### config.mk
export PLATFORM = asap7
export DESIGN_NAME = pipe_ctrl_flat
export DESIGN_NICKNAME = d
export VERILOG_FILES = /design/src/rtl/pipe_ctrl_pkg.sv /design/src/rtl/pipe_ctrl_if.sv /design/src/rtl/pipe_hazard_detect.sv /design/src/rtl/pipe_ctrl.sv /design/src/flat_wrapper.sv
export SDC_FILE = /design/constraint.sdc
export NUM_CORES = 1
export LEC_CHECK = 0
export BUFFER_PORTS_ARGS = -buffer_cell BUFx2_ASAP7_75t_R
export CORE_ASPECT_RATIO = 1.4
export CORE_MARGIN = 2.5
export CORE_UTILIZATION = 40
export CORNER = TC
export DETAILED_ROUTE_END_ITERATION = 16
export PLACE_DENSITY = 0.66
export SLEW_MARGIN = 20
export SYNTH_ARGS = -nofsm -noshare
export SYNTH_HDL_FRONTEND = slang
export SYNTH_SLANG_ARGS = --single-unit
### constraint.sdc
# times in ps, capacitances in fF
create_clock -name clk -period 340 [get_ports clk]
set_clock_uncertainty 15 [all_clocks]
set_input_delay 34 -clock clk [delete_from_list [all_inputs] [get_ports clk]]
set_output_delay 34 -clock clk [all_outputs]
set_load 0.5 [all_outputs]
### src/rtl/pipe_ctrl_pkg.sv
// Shared CPU pipeline-control definitions: controller states and divider timing.
package pipe_ctrl_pkg;

    typedef enum logic [1:0] {
        RUN        = 2'd0,
        DIV        = 2'd1,
        FETCH_PEND = 2'd2
    } pipe_state_e;

    localparam int DIV_CYCLES_DEF = 33;
    localparam int CNT_W          = 6;

endpackage

### src/rtl/pipe_ctrl_if.sv
// Pipeline status inputs and stage-register write/clear enables.
interface pipe_ctrl_if;

    logic       ICacheBusy;
    logic       DCacheBusy;
    logic       EXE_DivStart;
    logic       EXE_IsLoad;
    logic [4:0] EXE_rt;
    logic       ID_Valid;
    logic       ID_UsesRs;
    logic       ID_UsesRt;
    logic [4:0] ID_rs;
    logic [4:0] ID_rt;
    logic       EXE_Mispredict;
    logic       MEM_Exception;

    logic       PC_Wr, ID_Wr, EXE_Wr, MEM_Wr, WB_Wr;
    logic       ID_Flush, EXE_Flush, MEM_Flush, WB_Flush;

    // Datapath side: reports status, consumes enables.
    modport master (
        output ICacheBusy, DCacheBusy, EXE_DivStart, EXE_IsLoad, EXE_rt,
               ID_Valid, ID_UsesRs, ID_UsesRt, ID_rs, ID_rt,
               EXE_Mispredict, MEM_Exception,
        input  PC_Wr, ID_Wr, EXE_Wr, MEM_Wr, WB_Wr,
               ID_Flush, EXE_Flush, MEM_Flush, WB_Flush
    );

    // Controller side.
    modport slave (
        input  ICacheBusy, DCacheBusy, EXE_DivStart, EXE_IsLoad, EXE_rt,
               ID_Valid, ID_UsesRs, ID_UsesRt, ID_rs, ID_rt,
               EXE_Mispredict, MEM_Exception,
        output PC_Wr, ID_Wr, EXE_Wr, MEM_Wr, WB_Wr,
               ID_Flush, EXE_Flush, MEM_Flush, WB_Flush
    );

endinterface

### src/rtl/pipe_hazard_detect.sv
// Load-use hazard: ID reads a register that the load in EXE has not produced yet.
module pipe_hazard_detect (
    input  logic       id_valid,
    input  logic       id_uses_rs,
    input  logic       id_uses_rt,
    input  logic [4:0] id_rs,
    input  logic [4:0] id_rt,
    input  logic       exe_is_load,
    input  logic [4:0] exe_rt,
    output logic       load_use
);

    logic rs_hit, rt_hit;

    assign rs_hit   = id_uses_rs && (id_rs == exe_rt);
    assign rt_hit   = id_uses_rt && (id_rt == exe_rt);
    // $zero is never a real dependency.
    assign load_use = id_valid && exe_is_load && (exe_rt != 5'd0) && (rs_hit || rt_hit);

endmodule

### src/rtl/pipe_ctrl.sv
// Pipeline stall/flush controller: freeze, exception, mispredict, divide stall,
// load-use stall and I-cache bubble, in that priority order.
module pipe_ctrl
    import pipe_ctrl_pkg::*;
#(
    parameter int DIV_CYCLES = DIV_CYCLES_DEF
) (
    input  logic        clk,
    input  logic        rst,
    pipe_ctrl_if.slave  pif
);

    pipe_state_e      state, state_nxt;
    logic [CNT_W-1:0] div_cnt, cnt_nxt;
    logic             pend_flush, pend_nxt;
    logic             load_use;

    logic pc_wr, id_wr, exe_wr, mem_wr, wb_wr;
    logic id_fl, exe_fl, mem_fl, wb_fl;

    pipe_hazard_detect u_hazard (
        .id_valid    (pif.ID_Valid),
        .id_uses_rs  (pif.ID_UsesRs),
        .id_uses_rt  (pif.ID_UsesRt),
        .id_rs       (pif.ID_rs),
        .id_rt       (pif.ID_rt),
        .exe_is_load (pif.EXE_IsLoad),
        .exe_rt      (pif.EXE_rt),
        .load_use    (load_use)
    );

    always_ff @(posedge clk or posedge rst) begin
        if (rst) begin
            state      <= RUN;
            div_cnt    <= '0;
            pend_flush <= 1'b0;
        end else begin
            state      <= state_nxt;
            div_cnt    <= cnt_nxt;
            pend_flush <= pend_nxt;
        end
    end

    always_comb begin
        pc_wr = 1'b1; id_wr = 1'b1; exe_wr = 1'b1; mem_wr = 1'b1; wb_wr = 1'b1;
        id_fl = 1'b0; exe_fl = 1'b0; mem_fl = 1'b0; wb_fl = 1'b0;
        state_nxt = state;
        cnt_nxt   = div_cnt;
        pend_nxt  = pend_flush;

        if (rst) begin
            pc_wr = 1'b0; id_wr = 1'b0; exe_wr = 1'b0; mem_wr = 1'b0; wb_wr = 1'b0;
            id_fl = 1'b1; exe_fl = 1'b1; mem_fl = 1'b1; wb_fl = 1'b1;
        end else if (pif.DCacheBusy) begin
            pc_wr = 1'b0; id_wr = 1'b0; exe_wr = 1'b0; mem_wr = 1'b0; wb_wr = 1'b0;
        end else if (pif.MEM_Exception) begin
            id_fl = 1'b1; exe_fl = 1'b1; mem_fl = 1'b1;
            cnt_nxt   = '0;
            pend_nxt  = pif.ICacheBusy;
            state_nxt = pif.ICacheBusy ? FETCH_PEND : RUN;
        end else if (pif.EXE_Mispredict) begin
            cnt_nxt = '0;
            // Busy fetch: the wrong-path drop is deferred until the fetch returns.
            if (pif.ICacheBusy) begin
                pc_wr = 1'b0; id_wr = 1'b0;
                pend_nxt  = 1'b1;
                state_nxt = FETCH_PEND;
            end else begin
                id_fl     = 1'b1;
                pend_nxt  = 1'b0;
                state_nxt = RUN;
            end
        end else begin
            case (state)
                FETCH_PEND: begin
                    if (pif.ICacheBusy) begin
                        pc_wr = 1'b0; id_wr = 1'b0;
                    end else begin
                        id_fl     = pend_flush;
                        pend_nxt  = 1'b0;
                        state_nxt = RUN;
                    end
                end
                DIV: begin
                    pc_wr = 1'b0; id_wr = 1'b0; exe_wr = 1'b0; mem_fl = 1'b1;
                    cnt_nxt = div_cnt - 1'b1;
                    if (div_cnt <= CNT_W'(1)) state_nxt = RUN;
                end
                default: begin
                    if (pif.EXE_DivStart) begin
                        pc_wr = 1'b0; id_wr = 1'b0; exe_wr = 1'b0; mem_fl = 1'b1;
                        cnt_nxt   = CNT_W'(DIV_CYCLES - 1);
                        state_nxt = DIV;
                    end else if (load_use) begin
                        pc_wr = 1'b0; id_wr = 1'b0; exe_fl = 1'b1;
                    end else if (pif.ICacheBusy) begin
                        pc_wr = 1'b0; id_fl = 1'b1;
                    end
                end
            endcase
        end
    end

    assign pif.PC_Wr     = pc_wr;
    assign pif.ID_Wr     = id_wr;
    assign pif.EXE_Wr    = exe_wr;
    assign pif.MEM_Wr    = mem_wr;
    assign pif.WB_Wr     = wb_wr;
    assign pif.ID_Flush  = id_fl;
    assign pif.EXE_Flush = exe_fl;
    assign pif.MEM_Flush = mem_fl;
    assign pif.WB_Flush  = wb_fl;

endmodule

### src/flat_wrapper.sv
// flat-port wrapper written by rule: the top's interface ports become plain ports
module pipe_ctrl_flat import pipe_ctrl_pkg::*;
#(
    parameter int DIV_CYCLES = DIV_CYCLES_DEF
)
  (clk, rst, pif_ICacheBusy, pif_DCacheBusy, pif_EXE_DivStart, pif_EXE_IsLoad, pif_EXE_rt, pif_ID_Valid, pif_ID_UsesRs, pif_ID_UsesRt, pif_ID_rs, pif_ID_rt, pif_EXE_Mispredict, pif_MEM_Exception, pif_PC_Wr, pif_ID_Wr, pif_EXE_Wr, pif_MEM_Wr, pif_WB_Wr, pif_ID_Flush, pif_EXE_Flush, pif_MEM_Flush, pif_WB_Flush);
  pipe_ctrl_if pif_i ();
  input  logic clk;
  input  logic rst;
  input wire logic [$bits(pif_i.ICacheBusy)-1:0] pif_ICacheBusy;
  input wire logic [$bits(pif_i.DCacheBusy)-1:0] pif_DCacheBusy;
  input wire logic [$bits(pif_i.EXE_DivStart)-1:0] pif_EXE_DivStart;
  input wire logic [$bits(pif_i.EXE_IsLoad)-1:0] pif_EXE_IsLoad;
  input wire logic [$bits(pif_i.EXE_rt)-1:0] pif_EXE_rt;
  input wire logic [$bits(pif_i.ID_Valid)-1:0] pif_ID_Valid;
  input wire logic [$bits(pif_i.ID_UsesRs)-1:0] pif_ID_UsesRs;
  input wire logic [$bits(pif_i.ID_UsesRt)-1:0] pif_ID_UsesRt;
  input wire logic [$bits(pif_i.ID_rs)-1:0] pif_ID_rs;
  input wire logic [$bits(pif_i.ID_rt)-1:0] pif_ID_rt;
  input wire logic [$bits(pif_i.EXE_Mispredict)-1:0] pif_EXE_Mispredict;
  input wire logic [$bits(pif_i.MEM_Exception)-1:0] pif_MEM_Exception;
  output wire logic [$bits(pif_i.PC_Wr)-1:0] pif_PC_Wr;
  output wire logic [$bits(pif_i.ID_Wr)-1:0] pif_ID_Wr;
  output wire logic [$bits(pif_i.EXE_Wr)-1:0] pif_EXE_Wr;
  output wire logic [$bits(pif_i.MEM_Wr)-1:0] pif_MEM_Wr;
  output wire logic [$bits(pif_i.WB_Wr)-1:0] pif_WB_Wr;
  output wire logic [$bits(pif_i.ID_Flush)-1:0] pif_ID_Flush;
  output wire logic [$bits(pif_i.EXE_Flush)-1:0] pif_EXE_Flush;
  output wire logic [$bits(pif_i.MEM_Flush)-1:0] pif_MEM_Flush;
  output wire logic [$bits(pif_i.WB_Flush)-1:0] pif_WB_Flush;
  assign pif_i.ICacheBusy = pif_ICacheBusy;
  assign pif_i.DCacheBusy = pif_DCacheBusy;
  assign pif_i.EXE_DivStart = pif_EXE_DivStart;
  assign pif_i.EXE_IsLoad = pif_EXE_IsLoad;
  assign pif_i.EXE_rt = pif_EXE_rt;
  assign pif_i.ID_Valid = pif_ID_Valid;
  assign pif_i.ID_UsesRs = pif_ID_UsesRs;
  assign pif_i.ID_UsesRt = pif_ID_UsesRt;
  assign pif_i.ID_rs = pif_ID_rs;
  assign pif_i.ID_rt = pif_ID_rt;
  assign pif_i.EXE_Mispredict = pif_EXE_Mispredict;
  assign pif_i.MEM_Exception = pif_MEM_Exception;
  assign pif_PC_Wr = pif_i.PC_Wr;
  assign pif_ID_Wr = pif_i.ID_Wr;
  assign pif_EXE_Wr = pif_i.EXE_Wr;
  assign pif_MEM_Wr = pif_i.MEM_Wr;
  assign pif_WB_Wr = pif_i.WB_Wr;
  assign pif_ID_Flush = pif_i.ID_Flush;
  assign pif_EXE_Flush = pif_i.EXE_Flush;
  assign pif_MEM_Flush = pif_i.MEM_Flush;
  assign pif_WB_Flush = pif_i.WB_Flush;
  pipe_ctrl #(.DIV_CYCLES(DIV_CYCLES)) u_core (.clk(clk), .rst(rst), .pif(pif_i));
endmodule
==> summary.md, run 1 <==
| Metric | Value |
|---|---|
| Sw Ratio | 0.387 |
| Minimum clock period | 331 ps |
| Synth warnings | 1 |
| Max Freq | ~3.0 GHz |
| Unrepaired setup endpoints after global routing | false |
| Cell area after synthesis | roughly 14 sq um |
| Clk pwr share | 0.179 |
| Critical Path Start Type | register |
| Setup violators final | 0 |
| Max VDD drop | between 0.002 and 0.0025 V |
| Total number of vias | 1109 |
| Area Overhead vs Synth | 30.5% |
| Worst-margin pin slew | 90.3 ps |
| # diodes | 0 |
| Worst hold path type | input port to asynchronous set/reset pin |
| Combinational share of power | 0.495 |
| Adder-Cell Fraction of Synth Area | 0.00967 |
| Async S/R FF share, synth | 1.00 |
| Filler cells | 181 |
| Final Cycle Share | 0.973 |
| Largest net degree at the start of global routing | 12 |
| HPWL after DPL | 297 microns |
| Aggregate negative setup slack | 0 ps |
| First-pass GRT wire length | 520 microns |
| Cell family with most CP delay | flip-flops |
| Setup Crit Path Kind | register to output port |
| # Post-CTS Setup Buffers | 0 |
| Crit-path cells | XOR2x2 -> OR3x1 -> AO22x1 -> AO21x1 -> AOI22x1 -> BUFx2 |
| Worst path slowest cell | DFFASRHQNx1 |
| Crit path DAT | 282 ps |
| Compound-gate portion of the synthesized area | 0.299 |
| Htree depth | 1 |
| Non-filler cells, final | 197 |
| Routed WL | 332 microns |
| Leak Pwr | 13.0 nW |
| Seq. cell area | 3.41 sq um |
| Post-Synthesis Cells | 107 |
| Sink Count | 9 |
| Largest family of logic cells by synthesized area | compound AO/OA/AOI/OAI gates |
| Placed Cells | 193 |
| ANT nets after route | 0 |
| Critical Path RT | about 290 ps |
| Iteration-0 DRC Markers | 8 |
| Chip height | ~12 microns |
| Synth Flop Type | DFFASRHQNx1 |
| Rel. slew slack | 0.718 |
| Num CTS Buffers | 3 |
| Max cap viols | 0 |
| Register area share after synthesis | 0.251 |
| Final Hold Fails | 0 |
| Total gr overflow | 0 |
| Share of cells above drive strength 1 | 0.537 |
| Critical Path Max Stage Delay | 88 ps |
| Pint | 0.0000789 W |
| # rows | 24 |
| CP Capture Type | output port |
| Root buffer cell | BUFx2 |
| DR pass1 iterations | 2 |
| Die area | 118 sq um |
| Starting Density | 0.431 |
| Status | finished clean |
| Clk Latency, worst-skew pair | approximately 39 ps |
| Hold-fix buffers, CTS | 0 |
| Die Wd | about 9.9 microns |
| Seq pwr share | 0.325 |
| Vias in the first global route | 1096 |
| Buffer levels on the longest clock path | 2 |
| Tot GR Track Use | 0.0339 |
| I/O pin count | 35 |
| CTS tree | done |
| Slew Limit Fails | 0 |
| Mean area per synthesized cell | between 0.1 and 0.15 sq um |
| Clk slew on worst S/H paths | 19 ps |
| Netlist cell types | 34 |
| Port bufs | 34 |
| Nets | ~180 |
| Vias per std cell | 5.63 |
| GP Congestion | about 0.50 |
| Post_cts resized | 0 |
| # DRC | 0 |
| Flops & latches, synth | 9 |
| Core Footprint | 31.5 sq um |
| Multi-input logic area | about 9 sq um |
| Simple-gate portion of the synthesized area | 0.238 |
| Drt wl/cell | 1.69 microns |
| P per Cell Area | 7260 mW/mm^2 |
| CP Max Fanout | 6 |
| Sw power | a little under 0.00005 W |
| CP bufs+invs | 1 |
| XOR/XNOR Fraction of Synth Area | 0.130 |
final timing paths:
kind,startpoint,to,slack (ps),cells after the start
min in group clk,pif_ICacheBusy,u_core.pend_flush,15,3
setup / recovery,u_core.state[0],pif_ID_Flush,9,6
hold reg to reg,u_core.div_cnt[5],u_core.div_cnt[5],49,1
setup reg to reg,u_core.state[0],u_core.div_cnt[3],76,5
max in group asynchronous,rst,u_core.state[1],279,2
hold / removal,rst,u_core.div_cnt[4],5,2
registers in the layout, summed over array words and instances (netlist names):
name / flops
u_core.div_cnt: 6
u_core.pend_flush: 1
u_core.state: 2
cells by family (layout without fill, tap and decap cells):
| kind of cell | after synthesis | in the layout |
|---|---|---|
| AOI/OAI and AO/OA | 36 | 36 |
| and+or+nand+nor | 34 | 34 |
| buffers and inverters | 15 | 49 |
| xor gates and xnor gates | 11 | 11 |
| DFF | 9 | 9 |
| adders and majority gates | 1 | 1 |
| other | 1 | 9 |
metrics by stage:
| step | utilization | hold WS, ps | setup slack, ps | total power [W] | instance area, sq um |
|---|---|---|---|---|---|
| floorplan | - | 18.9 | 83.2 | 0.0000940 | 13.9 |
| global placement | 0.553 | 48.5 | 56.0 | 0.000105 | 17.4 |
| detailed placement | 0.553 | 50.3 | 53.5 | 0.000107 | 17.4 |
| CTS | 0.563 | 6.53 | 8.06 | 0.000129 | 17.7 |
| global route | 0.563 | 8.11 | 0.213 | 0.000134 | 17.7 |
| finish | 0.563 | 5.11 | 9.07 | 0.000129 | 17.7 |
cell usage after synthesis, drive strengths merged, types with 2 or more instances:
library cell / instances / area share
AO22: 2 / 0.020
AO21: 7 / 0.045
INV: 11 / 0.041
OA21: 9 / 0.068
DFFASRHQN: 9 / 0.25
OAI21: 4 / 0.034
NAND2: 3 / 0.019
AOI21: 5 / 0.043
AND4: 4 / 0.031
BUF: 4 / 0.028
NOR2: 3 / 0.019
AND3: 4 / 0.027
OAI22: 3 / 0.032
OR2: 4 / 0.026
OR3: 4 / 0.026
OA211: 3 / 0.026
XNOR2: 10 / 0.12
AND2: 9 / 0.058
routing by layer:
metal | global-route usage | up-vias | share of wire | wire [microns]
M1 | - | 450 | - | -
M2 | 0.0544 | 583 | 0.29 | 97
M3 | 0.0683 | 61 | 0.48 | 158
M4 | 0.0344 | 15 | 0.17 | 57
M5 | 0.00942 | 0 | 0.057 | 19
M6 | 0 | 0 | 0 | 0
M7 | 0 | - | 0 | 0
cell usage in the layout, fill, tap and decap left out, drive strengths merged, types with 2 or more instances in the layout:
cell	count
BUF	38
INV	11
XNOR2	10
AND2	9
OA21	9
DFFASRHQN	9
TIEHI	9
AO21	7
AOI21	5
OR2	4
OR3	4
OAI21	4
AND4	4
AND3	4
NOR2	3
OA211	3
NAND2	3
OAI22	3
AO22	2
power groups by stage:
stage,Clock (W),Combinational (W),Sequential (W)
floorplan,0,0.0000536,0.0000404
global placement,0,0.0000632,0.0000421
detailed placement,0,0.0000641,0.0000426
CTS,0.0000234,0.0000642,0.0000419
global route,0.0000245,0.0000671,0.0000425
finish,0.0000231,0.0000637,0.0000419
layout make-up:
type                       count  share of cell area
tie                            9              0.0222
inverter                      11              0.0313
clock buffer                   4              0.0165
timing repair buffer          34               0.140
tap                           48              0.0790
multi-input combinational     82               0.519
sequential                     9               0.193
Power figures use the tool's default switching activity.
==> run 2: changes to the inputs <==
Settings changed: PLACE_DENSITY 0.66 to 0.75.
Clock period 340 ps to 420 ps, I/O delays scaled along.
==> summary.md, run 2 (synthesis results as in run 1) <==
| Metric | Value |
|---|---|
| R2R Path Start | u_core.state[0] |
| CP Max Fanout | 6 (unchanged) |
| Hold-fix buffers, CTS | 0 (unchanged) |
| HPWL after DPL | 293 microns (-1.4%) |
| R2R Setup Slk | 157 ps (+81 ps) |
| Nets | 176 (unchanged) |
| Max reg flops | 6 (unchanged) |
| Placed Cells | 193 (unchanged) |
| First-pass GRT wire length | 522 microns (+0.38%) |
| Iteration-0 DRC Markers | 7 (-1) |
| Core Footprint | 31.5 sq um (unchanged) |
| Port bufs | 34 (unchanged) |
| Minimum clock period | 337 ps |
| Htree depth | 1 (unchanged) |
| Die Wd | 9.92 microns (unchanged) |
| Critical Path Start Type | register |
| ANT nets after route | 0 (unchanged) |
| Crit. Startpoint | u_core.state[0] |
| GP Congestion | 0.493 (-0.94%) |
| Leak Pwr | 13.0 nW (unchanged) |
| Share of cells above drive strength 1 | 0.537 (unchanged) |
| CP Capture Type | output port |
| Area Overhead vs Synth | 30.5% (unchanged) |
| Wire length on M2 | 88 microns (-9.3%) |
| Sink Count | 9 (unchanged) |
| Total number of vias | 1116 (+0.63%) |
| Worst-margin pin slew | 89.1 ps (-1.25 ps) |
| Setup Crit Path Kind | register to output port |
| Tot GR Track Use | 0.0345 (+0.000534) |
| Final Cycle Share | 0.803 |
| Total gr overflow | 0 (unchanged) |
| Drt wl/cell | 1.63 microns (-3.0%) |
| Final Hold Fails | 0 (unchanged) |
| Tot Pwr | 0.000103 W (-20%) |
| Buffer levels on the longest clock path | 2 (unchanged) |
| # diodes | 0 (unchanged) |
| Largest registers | u_core.div_cnt (6), u_core.state (2), u_core.pend_flush (1) |
| Non-filler cells, final | 197 (unchanged) |
| Vias per std cell | 5.66 (+0.63%) |
| Vias in the first global route | 1141 (+4.1%) |
| Max cap viols | 0 (unchanged) |
| Root buffer cell | BUFx2 |
| Max Freq | 2.97 GHz |
| I/O pin count | 35 (unchanged) |
| # rows | 24 (unchanged) |
| P per Cell Area | 5840 mW/mm^2 (-20%) |
| Slew Limit Fails | 0 (unchanged) |
| Setup violators final | 0 (unchanged) |
| Clk Latency, worst-skew pair | 38 ps (about the same) |
| Aggregate negative setup slack | 0 ps (unchanged) |
| Worst hold path type | input port to asynchronous set/reset pin |
| # DRC | 0 (unchanged) |
| # Post-CTS Setup Buffers | 0 (unchanged) |
| Commonest non-fill, non-tap cells in the layout | 38 x BUFx2, 10 x XNOR2x2 |
| Wire length on M4 | 48 microns (-16%) |
| M3 WL | 144 microns (-8.9%) |
| Clk slew on worst S/H paths | 17 ps (-2 ps) |
| Largest net degree at the start of global routing | 12 (unchanged) |
| Crit path capture | pif_ID_Flush |
| Most common cell after layout, fill and taps aside | BUFx2 |
| Num CTS Buffers | 3 (unchanged) |
| Rel. slew slack | 0.722 (+0.00391) |
| Die area | 118 sq um (unchanged) |
| Critical Path RT | 363 ps (+72 ps) |
| R2R Path End | u_core.div_cnt[3] |
| Starting Density | 0.431 (unchanged) |
| CTS tree | done |
| Chip height | 11.9 microns (unchanged) |
| Register bank with the most flops | u_core.div_cnt |
| DR pass1 iterations | 2 (unchanged) |
| Max VDD drop | 0.00173 V (-24%) |
| Crit path DAT | 280 ps (-2 ps) |
| Unrepaired setup endpoints after global routing | false |
| Status | finished clean |
| Post_cts resized | 0 (unchanged) |
| Routed WL | 322 microns (-3.0%) |
| Worst Reg2Reg Path Length in Cells | 5 (unchanged) |
run 2: cell counts in the layout (fill, tap and decap cells not counted):
No cell type changed its count.
run 2: report_power, final:
part	switching (W)	internal [W]
Combinational	0.0000222	0.0000293
Sequential	0.00000889	0.0000250
Clock	0.00000839	0.00000961
run 2: worst min path at each step:
| stage | start | end | depth (start not counted) |
|---|---|---|---|
| floorplan | rst | u_core.div_cnt[0] | 1 |
| global placement | u_core.div_cnt[5] | u_core.div_cnt[5] | 1 |
| detailed placement | u_core.div_cnt[5] | u_core.div_cnt[5] | 1 |
| CTS | rst | u_core.div_cnt[4] | 2 |
| global route | rst | u_core.pend_flush | 2 |
| finish | rst | u_core.pend_flush | 2 |
run 2: layer usage:
| layer | vias to the layer above | part of all wire | GRT usage |
|---|---|---|---|
| M1 | 450 | - | - |
| M2 | 570 | 0.27 | 0.0535 |
| M3 | 73 | 0.45 | 0.0672 |
| M4 | 23 | 0.15 | 0.0276 |
| M5 | 0 | 0.12 | 0.0220 |
| M6 | 0 | 0 | 0 |
| M7 | - | 0 | 0 |
run 2: worst max-delay path: stages, from the launching register on:
cell and delay (ps):
DFFASRHQNx1 87, XOR2x2 39, OR3x1 28, AO22x1 26, AO21x1 24, AOI22x1 14, BUFx2 23
run 2: cell type report:
class | count | area, sq um
inverter | 11 | 0.554
fill | 196 | 13.8
sequential | 9 | 3.41
timing repair buffer | 34 | 2.48
tie | 9 | 0.394
multi-input combinational | 82 | 9.19
tap | 48 | 1.40
clock buffer | 4 | 0.292
run 2: metrics by stage:
stage                     utilization  instance area, sq um  hold slack [ps]  setup slack [ps]
after floorplan                     -                  13.9             26.9               155
final                           0.563                  17.7             13.9              82.8
after CTS                       0.563                  17.7             14.9              81.0
after detailed placement        0.553                  17.4             50.5               126
after global placement          0.553                  17.4             48.6               129
after global routing            0.563                  17.7             16.2              73.3
==> run 3: changes to the inputs <==
Settings changed: ABC_AREA set to 1.
Clock period 420 ps to 320 ps, I/O delays scaled along.
==> summary.md, run 3 <==
| Metric | Value |
|---|---|
| M3 WL | 169 microns (+17%) |
| Largest registers | u_core.div_cnt (6), u_core.state (2), u_core.pend_flush (1) |
| Total gr overflow | 0 (unchanged) |
| Async S/R FF share, synth | 1.00 (unchanged) |
| Die Wd | 9.96 microns (+0.39%) |
| P per Cell Area | 5620 mW/mm^2 (-3.7%) |
| Hold-fix buffers, CTS | 0 (unchanged) |
| Filler cells | 211 (+7.7%) |
| GP Congestion | 0.471 (-4.3%) |
| Largest family of logic cells by synthesized area | simple AND/OR/NAND/NOR gates |
| Synth cell count leaders | 17 x NAND2x1, 11 x INVx1, 10 x XNOR2x2 |
| DR pass1 iterations | 2 (unchanged) |
| Buffer levels on the longest clock path | 2 (unchanged) |
| Critical Path RT | 273 ps (-90 ps) |
| I/O pin count | 35 (unchanged) |
| Final Hold Fails | 0 (unchanged) |
| Wire length on M2 | 75 microns (-15%) |
| Flops & latches, synth | 9 (unchanged) |
| Combinational share of power | 0.509 (+0.011) |
| Placed Cells | 203 (+5.2%) |
| Non-filler cells, final | 210 (+6.6%) |
| Seq pwr share | 0.263 (-0.065) |
| Share of the synthesized area in the top cell type | 0.247 (-0.00399) |
| R2R Setup Slk | 35 ps (-122 ps) |
| Worst-margin pin slew | 89.3 ps (+0.189 ps) |
| Max cap viols | 0 (unchanged) |
| Iteration-0 DRC Markers | 28 (+21) |
| Setup violators final | 0 (unchanged) |
| ANT nets after route | 0 (unchanged) |
| Setup Crit Path Kind | register to output port |
| CTS tree | done |
| Max Freq | ~3.2 GHz |
| Largest net degree at the start of global routing | 11 (-1) |
| Tot Pwr | 0.000104 W (+0.99%) |
| Clk Latency, worst-skew pair | 38 ps (about the same) |
| Area Overhead vs Synth | 34.7% |
| Clk pwr share | 0.228 (+0.054) |
| Worst Reg2Reg Path Length in Cells | 10 (+5) |
| CP Max Fanout | 3 (-3) |
| XOR/XNOR Fraction of Synth Area | 0.116 (-0.0137) |
| Slew Limit Fails | 0 (unchanged) |
| Post-Synthesis Cells | 115 (+7.5%) |
| Mean area per synthesized cell | 0.120 sq um (-5.5%) |
| Simple-gate portion of the synthesized area | 0.295 (+0.0565) |
| Vias in the first global route | 1160 (+1.7%) |
| Final Cycle Share | 0.977 |
| Core Footprint | 31.8 sq um (+1.1%) |
| Most common cell in the netlist | NAND2x1 |
| Aggregate negative setup slack | 0 ps (unchanged) |
| Worst hold path type | input port to asynchronous set/reset pin |
| Sw power | 0.0000414 W (+4.8%) |
| Critical Path Start Type | register |
| Root buffer cell | BUFx2 |
| Register bank with the most flops | u_core.div_cnt |
| Starting Density | 0.433 (+0.00214) |
| Routed WL | 320 microns (-0.62%) |
| Nets | 189 (+7.4%) |
| # diodes | 0 (unchanged) |
| Rel. slew slack | 0.721 (about the same) |
| Compound-gate portion of the synthesized area | 0.262 (-0.0364) |
| Sink Count | 9 (unchanged) |
| CP Capture Type | output port |
| Max reg flops | 6 (unchanged) |
| First-pass GRT wire length | 513 microns (-1.7%) |
| Netlist cell types | 24 (-29%) |
| Synth top area cells | DFFASRHQNx1 25%, XNOR2x2 12%, NAND2x1 11% |
| Crit path DAT | 266 ps (-15 ps) |
| Die area | 119 sq um (+0.86%) |
| Top layer in use | M5 |
| Cell area after synthesis | 13.8 sq um (+1.6%) |
| Drt wl/cell | 1.52 microns (-6.8%) |
| R2R Path Start | u_core.state[1] |
| HPWL after DPL | 302 microns (+2.9%) |
| Chip height | 11.9 microns (+0.46%) |
| R2R Path End | u_core.div_cnt[3] |
| Synth warnings | 1 (unchanged) |
| # rows | 24 (unchanged) |
| Vias per std cell | 5.25 (-7.3%) |
| Unrepaired setup endpoints after global routing | true |
| Port bufs | 34 (unchanged) |
| Max VDD drop | 0.00194 V (+12%) |
| Hold WS | 3.35 ps (-10.6 ps) |
| Cell taking the most area after synthesis | DFFASRHQNx1 |
| Status | finished clean |
| Adder-Cell Fraction of Synth Area | 0 (-0.00967) |
| Clk slew on worst S/H paths | 17 ps (about the same) |
| # DRC | 0 (unchanged) |
| Minimum clock period | ~310 ps |
| Htree depth | 1 (unchanged) |
| Leak Pwr | 13.3 nW (+2.1%) |
| Pint | 0.0000630 W (-1.4%) |
| Synth Flop Type | DFFASRHQNx1 |
| Num CTS Buffers | 3 (unchanged) |
| Sw Ratio | 0.396 (+0.0143) |
| Wire length on M4 | 46 microns (-4.2%) |
| Most common cell after layout, fill and taps aside | BUFx2 |
| Tot GR Track Use | 0.0346 (+0.000130) |
| Share of cells above drive strength 1 | 0.475 (-0.0616) |
| Total number of vias | 1103 (-1.2%) |
| Register area share after synthesis | 0.247 (-0.00399) |
| Commonest non-fill, non-tap cells in the layout | 36 x BUFx2, 17 x NAND2x1, 11 x INVx1 |
==> run 3: changes by cell type after synthesis, moves of 3 or more <==
cell / delta
NAND2x1: +14
AND2x2: -6
INVx2: +6
OR2x2: -4
OA211x2: -3
OAI21x1: +5
NOR2x2: +4
AND4x1: -3
NOR2x1: +4
==> run 3: cell families after synthesis <==
group / count (synthesis)
simple gates: 41
flops: 9
xor+xnor: 10
other cells: 1
compound gates: 34
buf+inv: 20
==> run 3: worst max path at each step <==
stage,from,to,depth (start not counted)
finish,u_core.state[1],pif_MEM_Flush,9
global route,u_core.state[1],pif_MEM_Flush,9
CTS,u_core.state[1],pif_ID_Flush,8
detailed placement,u_core.state[0],pif_ID_Flush,9
global placement,u_core.state[0],pif_ID_Flush,9
floorplan,u_core.state[0],u_core.div_cnt[1],8
==> run 3: per-stage QoR <==
stage | setup WS, ps | cell area [sq um] | util
global placement | 41.1 | 17.9 | 0.561
CTS | 4.74 | 18.3 | 0.573
finish | 7.49 | 18.6 | 0.583
floorplan | 58.1 | 14.1 | -
global route | -0.972 | 18.6 | 0.583
detailed placement | 36.0 | 17.9 | 0.561
==> run 3: layout make-up <==
type	count	area, sq um	area share
Multi-Input combinational cell	85	9.40	0.506
Sequential cell	9	3.41	0.184
Timing Repair Buffer	37	2.77	0.149
Tap cell	48	1.40	0.0754
Inverter	18	0.904	0.0487
Tie cell	9	0.394	0.0212
Clock buffer	4	0.292	0.0157
==> run 3: timing repair <==
action	in CTS	in global routing
setup buffers	1	2
resized for setup	0	4
endpoints found under the setup margin	3	3
pin swaps	0	2
==> run 3: critical path, cell delays in order (launching register included) <==
cell and delay (ps):
DFFASRHQNx1 76, INVx2 18, NOR2x2 17, NOR2x2 16, BUFx3 20, INVx2 10, NAND2x1 16, OAI21x1 12
AO21x1 22, BUFx2 19
==> run 3: metal layers <==
layer	global-route usage	up-vias
M7	0	-
M6	0	0
M5	0.0212	0
M4	0.0315	23
M3	0.0764	61
M2	0.0409	561
M1	-	458
==> run 3: power by group through the flow <==
stage	logic (W)	clock network [W]	registers, W
5_1_grt	0.0000558	0.0000255	0.0000276
3_3_place_gp	0.0000491	0	0.0000283
2_1_floorplan	0.0000372	0	0.0000279
3_5_place_dp	0.0000497	0	0.0000284
6_report	0.0000531	0.0000238	0.0000275
4_1_cts	0.0000509	0.0000242	0.0000274
